### src/rtl/dm_access_if.sv
// Pipeline-side MEM-stage request, data-memory handshake and writeback signals
// for the data-memory access controller.
interface dm_access_if;
  logic        mem_read;
  logic        mem_write;
  logic [31:0] addr;
  logic [31:0] wdata;
  logic        dm_req;
  logic        dm_we;
  logic [31:0] dm_addr;
  logic [31:0] dm_wdata;
  logic        dm_ack;
  logic [31:0] dm_rdata;
  logic        stall;
  logic        wb_valid;
  logic [31:0] wb_read_data;
  logic        err;

  // The controller itself.
  modport slave (
    input  mem_read, mem_write, addr, wdata, dm_ack, dm_rdata,
    output dm_req, dm_we, dm_addr, dm_wdata, stall, wb_valid, wb_read_data, err
  );

  // The pipeline and memory side driving the controller.
  modport master (
    output mem_read, mem_write, addr, wdata, dm_ack, dm_rdata,
    input  dm_req, dm_we, dm_addr, dm_wdata, stall, wb_valid, wb_read_data, err
  );
endinterface

### src/rtl/dm_access_ctrl.sv
// MEM-stage data-memory access controller: registers one request, stalls the
// pipeline until dm_ack or a bounded timeout, then pulses wb_valid for one cycle.
module dm_access_ctrl #(
  parameter int TIMEOUT = 15
) (
  input  logic        clk,
  input  logic        reset,
  dm_access_if.slave  bus
);

  localparam logic [1:0] IDLE = 2'd0;
  localparam logic [1:0] BUSY = 2'd1;
  localparam logic [1:0] DONE = 2'd2;

  localparam logic [3:0] LAST_WAIT = 4'(TIMEOUT - 1);

  logic [1:0] state;
  logic [3:0] wait_cnt;
  logic       req_in;

  assign req_in = bus.mem_read | bus.mem_write;

  // Combinational so the pipeline freezes in the same cycle the request appears.
  assign bus.stall = ((state == IDLE) && req_in) || (state == BUSY);

  // NOTE: sequential state uses non-blocking assignments only, so every register
  // samples the pre-edge values regardless of statement order.
  always_ff @(posedge clk) begin
    if (reset) begin
      state            <= IDLE;
      wait_cnt         <= 4'd0;
      bus.dm_req       <= 1'b0;
      bus.dm_we        <= 1'b0;
      bus.dm_addr      <= 32'd0;
      bus.dm_wdata     <= 32'd0;
      bus.wb_valid     <= 1'b0;
      bus.wb_read_data <= 32'd0;
      bus.err          <= 1'b0;
    end else begin
      bus.wb_valid <= 1'b0;
      case (state)
        IDLE: begin
          if (req_in) begin
            state        <= BUSY;
            wait_cnt     <= 4'd0;
            bus.dm_req   <= 1'b1;
            bus.dm_we    <= bus.mem_write;
            bus.dm_addr  <= bus.addr;
            bus.dm_wdata <= bus.wdata;
            if (bus.mem_read && bus.mem_write) begin
              bus.err <= 1'b1;
            end
          end
        end

        BUSY: begin
          // Ack is tested first so it wins over a coincident timeout.
          if (bus.dm_ack) begin
            state        <= DONE;
            bus.dm_req   <= 1'b0;
            bus.wb_valid <= 1'b1;
            if (!bus.dm_we) begin
              bus.wb_read_data <= bus.dm_rdata;
            end
          end else if (wait_cnt == LAST_WAIT) begin
            state            <= DONE;
            bus.dm_req       <= 1'b0;
            bus.wb_valid     <= 1'b1;
            bus.wb_read_data <= 32'd0;
            bus.err          <= 1'b1;
          end else begin
            wait_cnt <= wait_cnt + 4'd1;
          end
        end

        DONE: begin
          state <= IDLE;
        end

        default: begin
          state <= IDLE;
        end
      endcase
    end
  end

endmodule

### src/flat_wrapper.sv
// flat-port wrapper written by rule: the top's interface ports become plain ports
module dm_access_ctrl_flat 
#(
  parameter int TIMEOUT = 15
)
  (clk, reset, bus_mem_read, bus_mem_write, bus_addr, bus_wdata, bus_dm_ack, bus_dm_rdata, bus_dm_req, bus_dm_we, bus_dm_addr, bus_dm_wdata, bus_stall, bus_wb_valid, bus_wb_read_data, bus_err);
  dm_access_if bus_i ();
  input  logic clk;
  input  logic reset;
  input wire logic [$bits(bus_i.mem_read)-1:0] bus_mem_read;
  input wire logic [$bits(bus_i.mem_write)-1:0] bus_mem_write;
  input wire logic [$bits(bus_i.addr)-1:0] bus_addr;
  input wire logic [$bits(bus_i.wdata)-1:0] bus_wdata;
  input wire logic [$bits(bus_i.dm_ack)-1:0] bus_dm_ack;
  input wire logic [$bits(bus_i.dm_rdata)-1:0] bus_dm_rdata;
  output wire logic [$bits(bus_i.dm_req)-1:0] bus_dm_req;
  output wire logic [$bits(bus_i.dm_we)-1:0] bus_dm_we;
  output wire logic [$bits(bus_i.dm_addr)-1:0] bus_dm_addr;
  output wire logic [$bits(bus_i.dm_wdata)-1:0] bus_dm_wdata;
  output wire logic [$bits(bus_i.stall)-1:0] bus_stall;
  output wire logic [$bits(bus_i.wb_valid)-1:0] bus_wb_valid;
  output wire logic [$bits(bus_i.wb_read_data)-1:0] bus_wb_read_data;
  output wire logic [$bits(bus_i.err)-1:0] bus_err;
  assign bus_i.mem_read = bus_mem_read;
  assign bus_i.mem_write = bus_mem_write;
  assign bus_i.addr = bus_addr;
  assign bus_i.wdata = bus_wdata;
  assign bus_i.dm_ack = bus_dm_ack;
  assign bus_i.dm_rdata = bus_dm_rdata;
  assign bus_dm_req = bus_i.dm_req;
  assign bus_dm_we = bus_i.dm_we;
  assign bus_dm_addr = bus_i.dm_addr;
  assign bus_dm_wdata = bus_i.dm_wdata;
  assign bus_stall = bus_i.stall;
  assign bus_wb_valid = bus_i.wb_valid;
  assign bus_wb_read_data = bus_i.wb_read_data;
  assign bus_err = bus_i.err;
  dm_access_ctrl #(.TIMEOUT(TIMEOUT)) u_core (.clk(clk), .reset(reset), .bus(bus_i));
endmodule
### config.mk
export PLATFORM = ihp-sg13g2
export DESIGN_NAME = dm_access_ctrl_flat
export DESIGN_NICKNAME = d
export VERILOG_FILES = /design/src/rtl/dm_access_if.sv /design/src/rtl/dm_access_ctrl.sv /design/src/flat_wrapper.sv
export SDC_FILE = /design/constraint.sdc
export NUM_CORES = 1
export LEC_CHECK = 0
export ABC_AREA = 0
export BUFFER_PORTS_ARGS = -buffer_cell sg13g2_buf_2
export CAP_MARGIN = 20
export CELL_PAD_IN_SITES_DETAIL_PLACEMENT = 2
export CELL_PAD_IN_SITES_GLOBAL_PLACEMENT = 2
export CORE_ASPECT_RATIO = 0.7
export CORE_MARGIN = 18
export CORE_UTILIZATION = 28
export DETAILED_ROUTE_END_ITERATION = 6
export PLACE_DENSITY = 0.8
export RECOVER_POWER = 50
export SYNTH_ARGS = -nofsm -noshare
export SYNTH_HDL_FRONTEND = slang
export SYNTH_SLANG_ARGS = --single-unit
### constraint.sdc
create_clock -name clk -period 1.3 [get_ports clk]
set_clock_uncertainty 0.2 [all_clocks]
set_input_delay 0.195 -clock clk [delete_from_list [all_inputs] [get_ports clk]]
set_output_delay 0.195 -clock clk [all_outputs]
set_load 0.02 [all_outputs]
==> After elaboration in Yosys (flattened, before gate mapping) <==
Cells that the tools add are included.
{ "word_totals": {"reg_bits": 106, "word_cells": 56, "out_inout_bits": 101} }
{ "classes": {"addsub": 1, "n_eq_ne": 9, "n_reduce_logical": 13, "n_bitwise": 2, "n_mux": 22} }
{ "op_table": {"columns": ["operator", "n"], "rows": [
  ["32-bit 2-to-1 mux", 3],
  ["4-bit 2-to-1 mux", 3],
  ["2-bit inequality test (second input constant)", 5],
  ["1-bit 2-to-1 mux", 9],
  ["4-bit case mux with 2 select lines", 1],
  ["2-bit 2-to-1 mux", 3],
  ["3-bit AND reduction", 2],
  ["5-bit AND reduction", 1],
  ["4-bit by 1-bit adder with 4-bit output (second input constant)", 1],
  ["4-bit equality test (second input constant)", 1],
  ["1-bit case mux with 2 select lines", 2],
  ["2-bit case mux with 2 select lines", 1],
  ["2-bit AND reduction", 2],
  ["4-bit AND reduction", 1],
  ["2-bit nonzero test", 2],
  ["3-bit inequality test (second input constant)", 1],
  ["2-bit by 1-bit equality test with 1-bit output (second input constant)", 1],
  ["1-bit logical AND", 2],
  ["2-bit zero test", 1],
  ["2-bit by 1-bit inequality test with 1-bit output (second input constant)", 1],
  ["2-bit OR reduction", 1],
  ["1-bit logical OR", 1],
  ["1-bit NOT", 1],
  ["1-bit bitwise OR", 1]
]} }

==> Logic depth before layout (Yosys ltp) <==
Gate-level depths: netlist of the first run.
{ "logic_depth": {"ltp_word": 4, "ltp_mapped": 6, "depth_no_buf": 4} }

==> Least setup slack after synthesis of the first run <==
OpenSTA, ideal clock, no wires.
{ "synth_timing": {"path_type": "register to register", "from": "register u_core.state[1]", "to": "register u_core.bus.wb_read_data[0] (netlist name)", "t_arrival_ps": 974, "setup_time_ps": 122, "required_ps": 978, "slack_ps": 3, "stages_incl_launch_ff": 7, "n_path_buf": 2, "period_less_slack_ps": 1297, "cell_sequence": "dfrbpq_1 > nand2b_1 > buf_4 > nor4_2 > buf_8 > o21ai_1 > nor2b_1"} }
{ "synth_via": {"elab_chain_cells": 2} }
{ "synth_rtl": {"columns": ["element", "line", "rtl"], "rows": [
  ["start, declared", "dm_access_ctrl.sv:17", "logic [1:0] state;"],
  ["start signal, assigned", "dm_access_ctrl.sv:30", "state <= IDLE;"],
  ["start signal, assigned", "dm_access_ctrl.sv:44", "state <= BUSY;"],
  ["start signal, assigned", "dm_access_ctrl.sv:59", "state <= DONE;"],
  ["2-bit by 1-bit equality test with 1-bit output", "dm_access_ctrl.sv:41", "case (state)"],
  ["3-bit AND reduction (no line)", null, null]
]} }
Every way passes these cells.
A chain may end at the register's enable or synchronous reset.

==> Worst setup path after layout of the first run <==
{ "layout_timing": {"from": "register u_core.state[1]", "to": "register u_core.bus.wb_read_data[30] (netlist name)"} }
{ "layout_via": {"elab_chain_cells": 2} }
{ "layout_rtl": {"columns": ["element", "line"], "rows": [
  ["2-bit by 1-bit equality test with 1-bit output", "dm_access_ctrl.sv:41"],
  ["3-bit AND reduction (no line)", null]
]} }
Every way passes these cells.

==> impl_results.md, run 1 <==
- Critical path class: reg2reg
- Slowest-stage cell, CP: dfrbpq_2
- Final hold vios: 0
- Final Util: 0.469
- TritonCTS Sinks: 106
- Most frequent cells in the layout: buf_1, buf_2, nand2_1
- Synthesis-stage register bit count: 106
- Clk Latency, worst-skew pair: 0.30 ns
- Dpl cells: 868
- Clock-pin slew on the worst setup and hold paths: 0.03 ns
- Layout Cells excl Fill: 993
- Nets: 1090
- Total power: 8.89 mW
- Final period utilization: 0.977
- Max Cap Violations: 0
- Final min period: 1.27 ns
- Core ar.: 30200 µm²
- Worst Path Max Fanout: 7
- Antenna violations before repair: 0
- PortBufs: 201
- Avg Inst Size Synth: 16.7 µm²
- Die Width: 247 µm
- Chip Height: 183 µm
- Hold depth: 4
- Leakage: 1080 nW
- First-pass GRT wire length: 47400 µm
- Tap cells: 0
- RD Place Congestion: 0.583
- Final ANT Viol Nets: 0
- Via Count: 5175
- DRC Markers: 0
- Die ar.: 45300 µm²
- Max-slew violations: 0
- Gate Count Post-Synth: 521
- Register area share after synthesis: 0.597
- Crit. End Element: flip-flop
- Hpwl dp: 21200 µm
- N_diodes: 0
- Crit path launch type: flip-flop
- Status: finished, violations left
- GRT Residual Overflow: 0
- CTS tree: built
- Vias in the first global route: 5976
- Library cells used by synthesis: 25
- Final setup viols: 0
- Reg2reg path depth: 6
- Post-Place Cell Area: 11800 µm²
- Initial Utilization: 0.288
- CP Data Arrival Time: 1.26 ns
- Max Clock Freq: 787 MHz
- Htree depth: 4
- Hold_ws: 0.00168 ns
- Pre-CTS setup slack: -0.126 ns
- Pin count of the biggest net entering global routing: 17
- PD cells: 628 nW/µm²
- Rows: 38
- Overall Global Routing Usage: 0.0937
- Vias per cell: 5.21
- Failing checks: fanout limit
- Most common cell after layout, fill and taps aside: buf_1
- Routed wire length: 31800 µm
- Mapped Area: 8700 µm²
- Num CTS Buffers: 17
- Max-fanout violation count: 1
- Final TNS setup: 0 ns
- Slew margin rel.: 0.923
- Worst Hold Class: in2reg
- Initial DRT Pass Iterations: 4
- Worst-path cell chain: nand2b_2, nor4_2, buf_8, buf_2, o21ai_1, nor2b_1
- Least-Margin Pin Slew: 0.193 ns
- Yosys warnings: 1
- CTS root buffer: buf_8
- Peak supply drop: 10.4 mV
- Share of cells above drive strength 1: 0.191
- Clk buf depth: 2
- Req. time, crit path: 1.29 ns
- PnR worst setup slack: 0.0295 ns
- Crit-path max cell delay: 0.20 ns
- Layout area overhead: 62.8%
- Fin area: 14200 µm²
- Num ports: 202
- Wire length per cell: 32.0 µm
- Drt initial violations: 177
- Unrepaired setup endpoints after global routing: yes
-- area by class of cell --
| class | instances | area, µm² |
|---|---|---|
| clock buffer | 17 | 749 |
| clock inverter | 6 | 32.7 |
| fill | 1992 | 16000 |
| inverter | 5 | 27.2 |
| multi-input combinational | 365 | 3140 |
| sequential | 106 | 5200 |
| tie | 106 | 769 |
| timing repair buffer | 388 | 4240 |
-- state kept, by name, indices dropped and copies added (netlist names) --
| register | cells |
|---|---|
| u_core.bus.dm_req | 1 |
| u_core.bus.dm_wdata | 32 |
| u_core.bus.err | 1 |
| u_core.state | 2 |
| u_core.wait_cnt | 4 |
| u_core.bus.dm_we | 1 |
| u_core.bus.wb_valid | 1 |
| u_core.bus.dm_addr | 32 |
| u_core.bus.wb_read_data | 32 |
-- path summary, 6_finish.rpt --
kind | slack, ns | start | to
worst min-delay path | 0.002 | bus_mem_read | u_core.bus.dm_we$_SDFFE_PP0P_
worst min register to register | 0.09 | u_core.bus.dm_wdata[2]$_SDFFE_PP0P_ | u_core.bus.dm_wdata[2]$_SDFFE_PP0P_
worst max register to register | 0.03 | u_core.state[1]$_SDFFE_PP0P_ | u_core.bus.wb_read_data[30]$_SDFFE_PP0P_
worst max-delay path | 0.03 | u_core.state[1]$_SDFFE_PP0P_ | u_core.bus.wb_read_data[30]$_SDFFE_PP0P_
-- logic make-up after synthesis --
kind of cell	count (synthesis)	share of synthesized area
compound gates	140	0.147
flops	106	0.597
buf+inv	49	0.0465
xor+xnor	1	0.00167
other cells	1	0.000834
simple gates	224	0.207
-- Yosys cell counts --
cell / n / share of area
nand2b_1: 3 / 0.0031
tiehi: 1 / 0.00083
and3_1: 1 / 0.0015
inv_1: 5 / 0.0031
o21ai_1: 68 / 0.071
nand2_1: 133 / 0.11
buf_1: 39 / 0.033
and2_1: 1 / 0.0010
nand3_1: 35 / 0.037
nand4_1: 1 / 0.0013
a22oi_1: 2 / 0.0025
or3_1: 1 / 0.0015
xor2_1: 1 / 0.0017
nor2_1: 9 / 0.0075
nor4_2: 1 / 0.0025
nor3_1: 3 / 0.0031
a21o_1: 1 / 0.0015
buf_2: 1 / 0.0010
buf_4: 1 / 0.0017
buf_8: 3 / 0.0081
or2_1: 1 / 0.0010
nor2b_1: 35 / 0.037
dfrbpq_1: 106 / 0.60
a21oi_1: 68 / 0.071
a221oi_1: 1 / 0.0017
-- layer usage --
metal / global-route usage / wire length [µm] / up-vias
Metal5: 0 / 0 / -
Metal3: 0.148 / 13800 / 54
Metal2: 0.237 / 17600 / 2459
Metal4: 0 / 368 / 0
Metal1: - / - / 2662
-- worst max-delay path: cells and delay by family (launching register included) --
family,cells,cell delay [ns]
buffers and inverters,2,0.25
flip-flops,1,0.20
AND/OR/NAND/NOR,3,0.38
AO/OA/AOI/OAI,1,0.11
-- report_power, final --
group | switching, mW | internal (mW)
clock network | 1.01 | 1.86
registers | 0.0801 | 4.67
logic | 0.686 | 0.582
total | 1.78 | 7.11
-- timing repair --
| item | in CTS | in global routing |
|---|---|---|
| gates resized for setup | 5 | 26 |
| pin swaps | 1 | 7 |
| hold buffers | 100 | 0 |
| hold endpoints to repair | 97 | 0 |
| setup buffers | 1 | 2 |
| setup endpoints to repair | 22 | 91 |
| gates cloned | 0 | 0 |
No activity file was read; power rests on OpenSTA's default activity.
==> inputs of run 2 (changes only) <==
--- a/config.mk
+++ b/config.mk
@@ -17,4 +17,5 @@
 export PLACE_DENSITY = 0.8
 export RECOVER_POWER = 50
+export REMOVE_ABC_BUFFERS = 1
 export SYNTH_ARGS = -nofsm -noshare
 export SYNTH_HDL_FRONTEND = slang
==> constraint.sdc (replaced) <==
create_clock -name clk -period 1.3 [get_ports clk]
set_clock_uncertainty 0.2 [all_clocks]
set_input_delay 0.195 -clock clk [delete_from_list [all_inputs] [get_ports clk]]
set_output_delay 0.195 -clock clk [all_outputs]
set_load 0.005 [all_outputs]
==> impl_results.md, run 2 (same netlist as run 1, synthesis figures left out) <==
- PD cells: 618 nW/µm²
- Wire length per cell: 30.3 µm
- GRT Residual Overflow: 0
- PnR worst setup slack: 0.0434 ns
- Vias per cell: 5.08
- Crit path launch type: flip-flop
- Crit-path max cell delay: 0.20 ns
- Overall Global Routing Usage: 0.0883
- CTS tree: built
- Worst setup path startpoint: u_core.state[1]$_SDFFE_PP0P_
- RD Place Congestion: 0.559
- Vias in the first global route: 5746
- Slew margin rel.: 0.926
- Clk buf depth: 2
- Post-Place Cell Area: 11900 µm²
- Routed length on Metal3: 11700 µm
- Max-slew violations: 0
- Layout area overhead: 63.2%
- Worst Path Max Fanout: 8
- Peak supply drop: 14.6 mV
- Final Util: 0.470
- Chip Height: 183 µm
- Wl on Metal2: 18200 µm
- Hpwl dp: 20800 µm
- Clk Latency, worst-skew pair: 0.30 ns
- Register share of total power: 0.541
- Pin count of the biggest net entering global routing: 17
- Drt initial violations: 172
- Logic pwr share: 0.131
- Clock Power Share: 0.327
- FF-to-FF Start: u_core.state[1]$_SDFFE_PP0P_
- Worst Hold Launch: bus_dm_ack
- Final min period: 1.26 ns
- Max Cap Violations: 0
- Internal power: 7.12 mW
- Req. time, crit path: 1.28 ns
- Via Count: 5031
- PortBufs: 201
- Core ar.: 30200 µm²
- Initial Utilization: 0.288
- Num CTS Buffers: 17
- Most common cell after layout, fill and taps aside: buf_1
- Final setup viols: 0
- Clock-pin slew on the worst setup and hold paths: 0.03 ns
- Nets: 1087
- Final ANT Viol Nets: 0
- Worst Hold Class: in2reg
- First-pass GRT wire length: 45200 µm
- Leakage: 1080 nW
- Metal4 wire length: 177 µm
- CP Data Arrival Time: 1.24 ns
- Status: finished, violations left
- TritonCTS Sinks: 106
- Switching power: 1.65 mW
- Least-Margin Pin Slew: 0.186 ns
- Max Clock Freq: 796 MHz
- Antenna violations before repair: 0
- Final hold vios: 0
- Fillcell total: 2004
- Rows: 38
- Htree depth: 4
- Final TNS setup: 0 ns
- CTS root buffer: buf_8
- Critical path class: reg2reg
- DRC Markers: 0
- Share of cells above drive strength 1: 0.180
- N_diodes: 0
- Die Width: 247 µm
- Unrepaired setup endpoints after global routing: yes
- Crit. End Element: flip-flop
- Tap cells: 0
- Die ar.: 45300 µm²
- Max-fanout violation count: 1
- Pre-CTS setup slack: -0.0303 ns
- Initial DRT Pass Iterations: 4
- Switching Fraction: 0.188
- Failing checks: fanout limit
- Most frequent cells in the layout: buf_1, nand2_1, buf_2
- Final period utilization: 0.967
- Top flop regs: u_core.bus.dm_addr (32), u_core.bus.dm_wdata (32), u_core.bus.wb_read_data (32)
- Fin area: 14200 µm²
- Num ports: 202
- Worst-path cell chain: nand2b_2, nor4_2, buf_8, buf_2, o21ai_1, nor2b_2
- Routed wire length: 30000 µm
- Slowest-stage cell, CP: dfrbpq_2
==> run 2: changes by cell type in the layout (fill, tap and decap cells not counted), moves of 3 or more <==
cell      change
buf_2         -9
dfrbpq_2      -3
buf_8         +6
dfrbpq_1      +3
nand2_1       +3
nand2_2       -3
==> run 2: timing repair <==
action,4_1_cts,5_1_grt
setup buffers,0,2
setup endpoints to repair,1,79
hold endpoints to repair,98,0
hold buffers,99,0
resized for setup,1,19
pin swaps,0,3
==> run 2: per-stage QoR <==
stage / hold slack, ns / total power [mW] / cells
after global placement: 0.0834 / 5.71 / 865
after detailed placement: 0.0881 / 5.74 / 866
final: 0.0317 / 8.77 / 990
after CTS: 0.00385 / 8.83 / 988
after floorplan: 0.0477 / 5.10 / 582
after global routing: 0.0208 / 9.08 / 990
==> run 2: worst paths after layout <==
kind                                              endpoint  slack (ns)  cells past startpoint
setup / recovery  u_core.bus.wb_read_data[16]$_SDFFE_PP0P_        0.04                      6
hold / removal             u_core.wait_cnt[3]$_SDFFE_PP0P_        0.03                      4
setup reg to reg  u_core.bus.wb_read_data[16]$_SDFFE_PP0P_        0.04                      6
hold reg to reg        u_core.bus.dm_addr[13]$_SDFFE_PP0P_        0.09                      2
==> run 2: routing by layer <==
metal,GRT usage,part of all wire,vias to the layer above
Metal1,-,-,2655
Metal2,0.242,0.61,2343
Metal3,0.125,0.39,33
Metal4,0,0.0059,0
Metal5,0,0,-
==> run 2: power by group through the flow <==
stage	Clock, mW	Combinational, mW	Sequential (mW)
final	2.87	1.15	4.75
after detailed placement	0	0.957	4.79
after CTS	2.93	1.15	4.74
after global routing	3.06	1.27	4.76
after floorplan	0	0.327	4.77
after global placement	0	0.937	4.78
==> run 2: worst max-delay path, delay by kind of cell, from the launching register on <==
| kind | cells | cell delay, ns |
|---|---|---|
| compound gates | 1 | 0.08 |
| buf+inv | 2 | 0.23 |
| flops | 1 | 0.20 |
| simple gates | 3 | 0.43 |
==> run 2: layout make-up <==
cell class | count | area, µm² | share of cell area
multi-input cells | 365 | 3120 | 0.220
clock buffers | 17 | 749 | 0.0528
clock inverters | 6 | 32.7 | 0.00230
flip-flops and latches | 106 | 5200 | 0.366
tie cells | 106 | 769 | 0.0542
repair buffers | 385 | 4300 | 0.303
inverters | 5 | 27.2 | 0.00192
==> inputs of run 3 (changes only) <==
- CORE_UTILIZATION: 28 -> 29
- CTS_BUF_LIST: not set -> sg13g2_buf_8
- PLACE_DENSITY: 0.8 -> 0.83
==> impl_results.md, run 3 (same netlist as run 1, synthesis figures left out) <==
- Routed length on Metal3: 12600 µm
- Logic pwr share: 0.143
- Failing checks: fanout limit
- First-pass GRT wire length: 44200 µm
- Fillcell total: 1957
- Pin count of the biggest net entering global routing: 17
- Rows: 38
- Share of cells above drive strength 1: 0.181
- Wl on Metal2: 16600 µm
- CTS tree: built
- CP Data Arrival Time: 1.18 ns
- Most common cell after layout, fill and taps aside: buf_1
- CP most frequent cell: buf_8
- Max-slew violations: 0
- Wire length per cell: 29.9 µm
- Area of the multi-input gates: 3130 µm²
- Routed wire length: 29500 µm
- Crit path buffers/inverters: 3
- Final ANT Viol Nets: 0
- N_diodes: 0
- Core ar.: 29600 µm²
- CTS root buffer: buf_8
- Final setup viols: 0
- FF/Latch Area: 5200 µm²
- Via Count: 5098
- Max Cap Violations: 0
- Leakage: 1070 nW
- Chip Height: 181 µm
- Clock Power Share: 0.236
- TritonCTS Sinks: 106
- Clk buf depth: 2
- Initial Utilization: 0.293
- Hold_ws: 0.0191 ns
- Worst Hold Class: in2reg
- Clk Latency, worst-skew pair: 0.23 ns
- Vias in the first global route: 5825
- Crit path launch type: flip-flop
- Critical path class: reg2reg
- Metal4 wire length: 285 µm
- Layout area overhead: 57.0%
- Switching power: 1.46 mW
- Final Util: 0.461
- Die Width: 243 µm
- Register share of total power: 0.621
- Worst Path Max Fanout: 8
- Critical path's top delay family: simple AND/OR/NAND/NOR gates
- Num ports: 202
- Layout Cells excl Fill: 986
- Internal power: 6.18 mW
- Final period utilization: 0.974
- Worst-path cell chain: nand2b_2, nor4_2, buf_2, buf_8, buf_8, o21ai_1, nor2b_1
- DRC Markers: 0
- Slew margin rel.: 0.929
- Htree depth: 4
- Die ar.: 44000 µm²
- Dpl cells: 867
- Slowest-stage cell, CP: dfrbpq_2
- Drt initial violations: 191
- Max Clock Freq: 790 MHz
- Initial DRT Pass Iterations: 4
- Final min period: 1.27 ns
- Switching Fraction: 0.191
- Least-Margin Pin Slew: 0.179 ns
- Crit-path max cell delay: 0.20 ns
- PD cells: 560 nW/µm²
- Most frequent cells in the layout: buf_1, nand2_1, buf_2
- Clock-pin slew on the worst setup and hold paths: 0.04 ns
- Hpwl dp: 20800 µm
- Req. time, crit path: 1.21 ns
- GRT Residual Overflow: 0
- Unrepaired setup endpoints after global routing: yes
- Final hold vios: 0
- Status: finished, violations left
- Vias per cell: 5.17
- Top flop regs: u_core.bus.dm_addr (32), u_core.bus.dm_wdata (32), u_core.bus.wb_read_data (32)
- Tap cells: 0
- Nets: 1083
- Overall Global Routing Usage: 0.0884
- Peak supply drop: 13.6 mV
- RD Place Congestion: 0.561
- PortBufs: 201
- Antenna violations before repair: 0
- Num CTS Buffers: 17
- Max-fanout violation count: 1
- Crit. End Element: flip-flop
-- run 3: changes by cell type in the layout (fill, tap and decap cells not counted), moves of 2 or more --
cell           delta
dlygate4sd3_1    -10
buf_1            +11
buf_8             +9
nand2_1           -3
buf_4             +4
nand2_2           +3
buf_2             -2
buf_16           -16
-- run 3: worst reg2reg max path, stage delays in order, from the launching register on --
cell,delay (ns)
dfrbpq_2,0.20
nand2b_2,0.12
nor4_2,0.16
buf_2,0.13
buf_8,0.09
buf_8,0.08
o21ai_1,0.07
nor2b_1,0.09
-- run 3: path summary, 6_finish.rpt --
check / startpoint / endpoint / slack (ns) / cells after the start
setup / recovery: u_core.state[1]$_SDFFE_PP0P_ / u_core.bus.wb_read_data[18]$_SDFFE_PP0P_ / 0.03 / 7
hold / removal: bus_dm_rdata[4] / u_core.bus.wb_read_data[4]$_SDFFE_PP0P_ / 0.02 / 4
setup reg to reg: u_core.state[1]$_SDFFE_PP0P_ / u_core.bus.wb_read_data[18]$_SDFFE_PP0P_ / 0.03 / 7
hold reg to reg: u_core.bus.dm_wdata[0]$_SDFFE_PP0P_ / u_core.bus.dm_wdata[0]$_SDFFE_PP0P_ / 0.10 / 2
-- run 3: routing by layer --
layer,global-route usage,part of all wire,vias up
Metal1,-,-,2643
Metal2,0.222,0.56,2404
Metal3,0.139,0.43,51
Metal4,0.000196,0.0097,0
Metal5,0,0,-
-- run 3: area by class of cell --
cell class	instances	area share
Timing Repair Buffer	381	0.300
Clock inverter	6	0.00239
Tie cell	106	0.0563
Clock buffer	17	0.0294
Sequential cell	106	0.381
Multi-Input combinational cell	365	0.229
Inverter	5	0.00199
-- run 3: stage by stage --
stage | power [mW] | cell area (µm²) | setup slack, ns | setup TNS [ns]
finish | 7.64 | 13700 | 0.0344 | 0
global placement | 5.66 | 11700 | -0.0158 | -0.0293
CTS | 7.68 | 13700 | 0.00254 | 0
detailed placement | 5.69 | 11700 | -0.134 | -2.01
floorplan | 5.10 | 9080 | -0.983 | -65.34
global route | 7.94 | 13700 | -0.0352 | -0.251
-- run 3: timing repair --
action,in CTS,in global routing
setup buffers,1,9
hold buffers,89,0
pin swaps,1,10
endpoints found under the hold margin,88,0
resized for setup,9,29
setup endpoints to repair,47,61
-- run 3: power groups by stage --
stage / clock [mW] / sequential [mW] / combinational [mW]
after detailed placement: 0 / 4.79 / 0.899
final: 1.81 / 4.74 / 1.09
after global routing: 1.98 / 4.76 / 1.21
after global placement: 0 / 4.78 / 0.878
after floorplan: 0 / 4.77 / 0.327
after CTS: 1.86 / 4.74 / 1.08
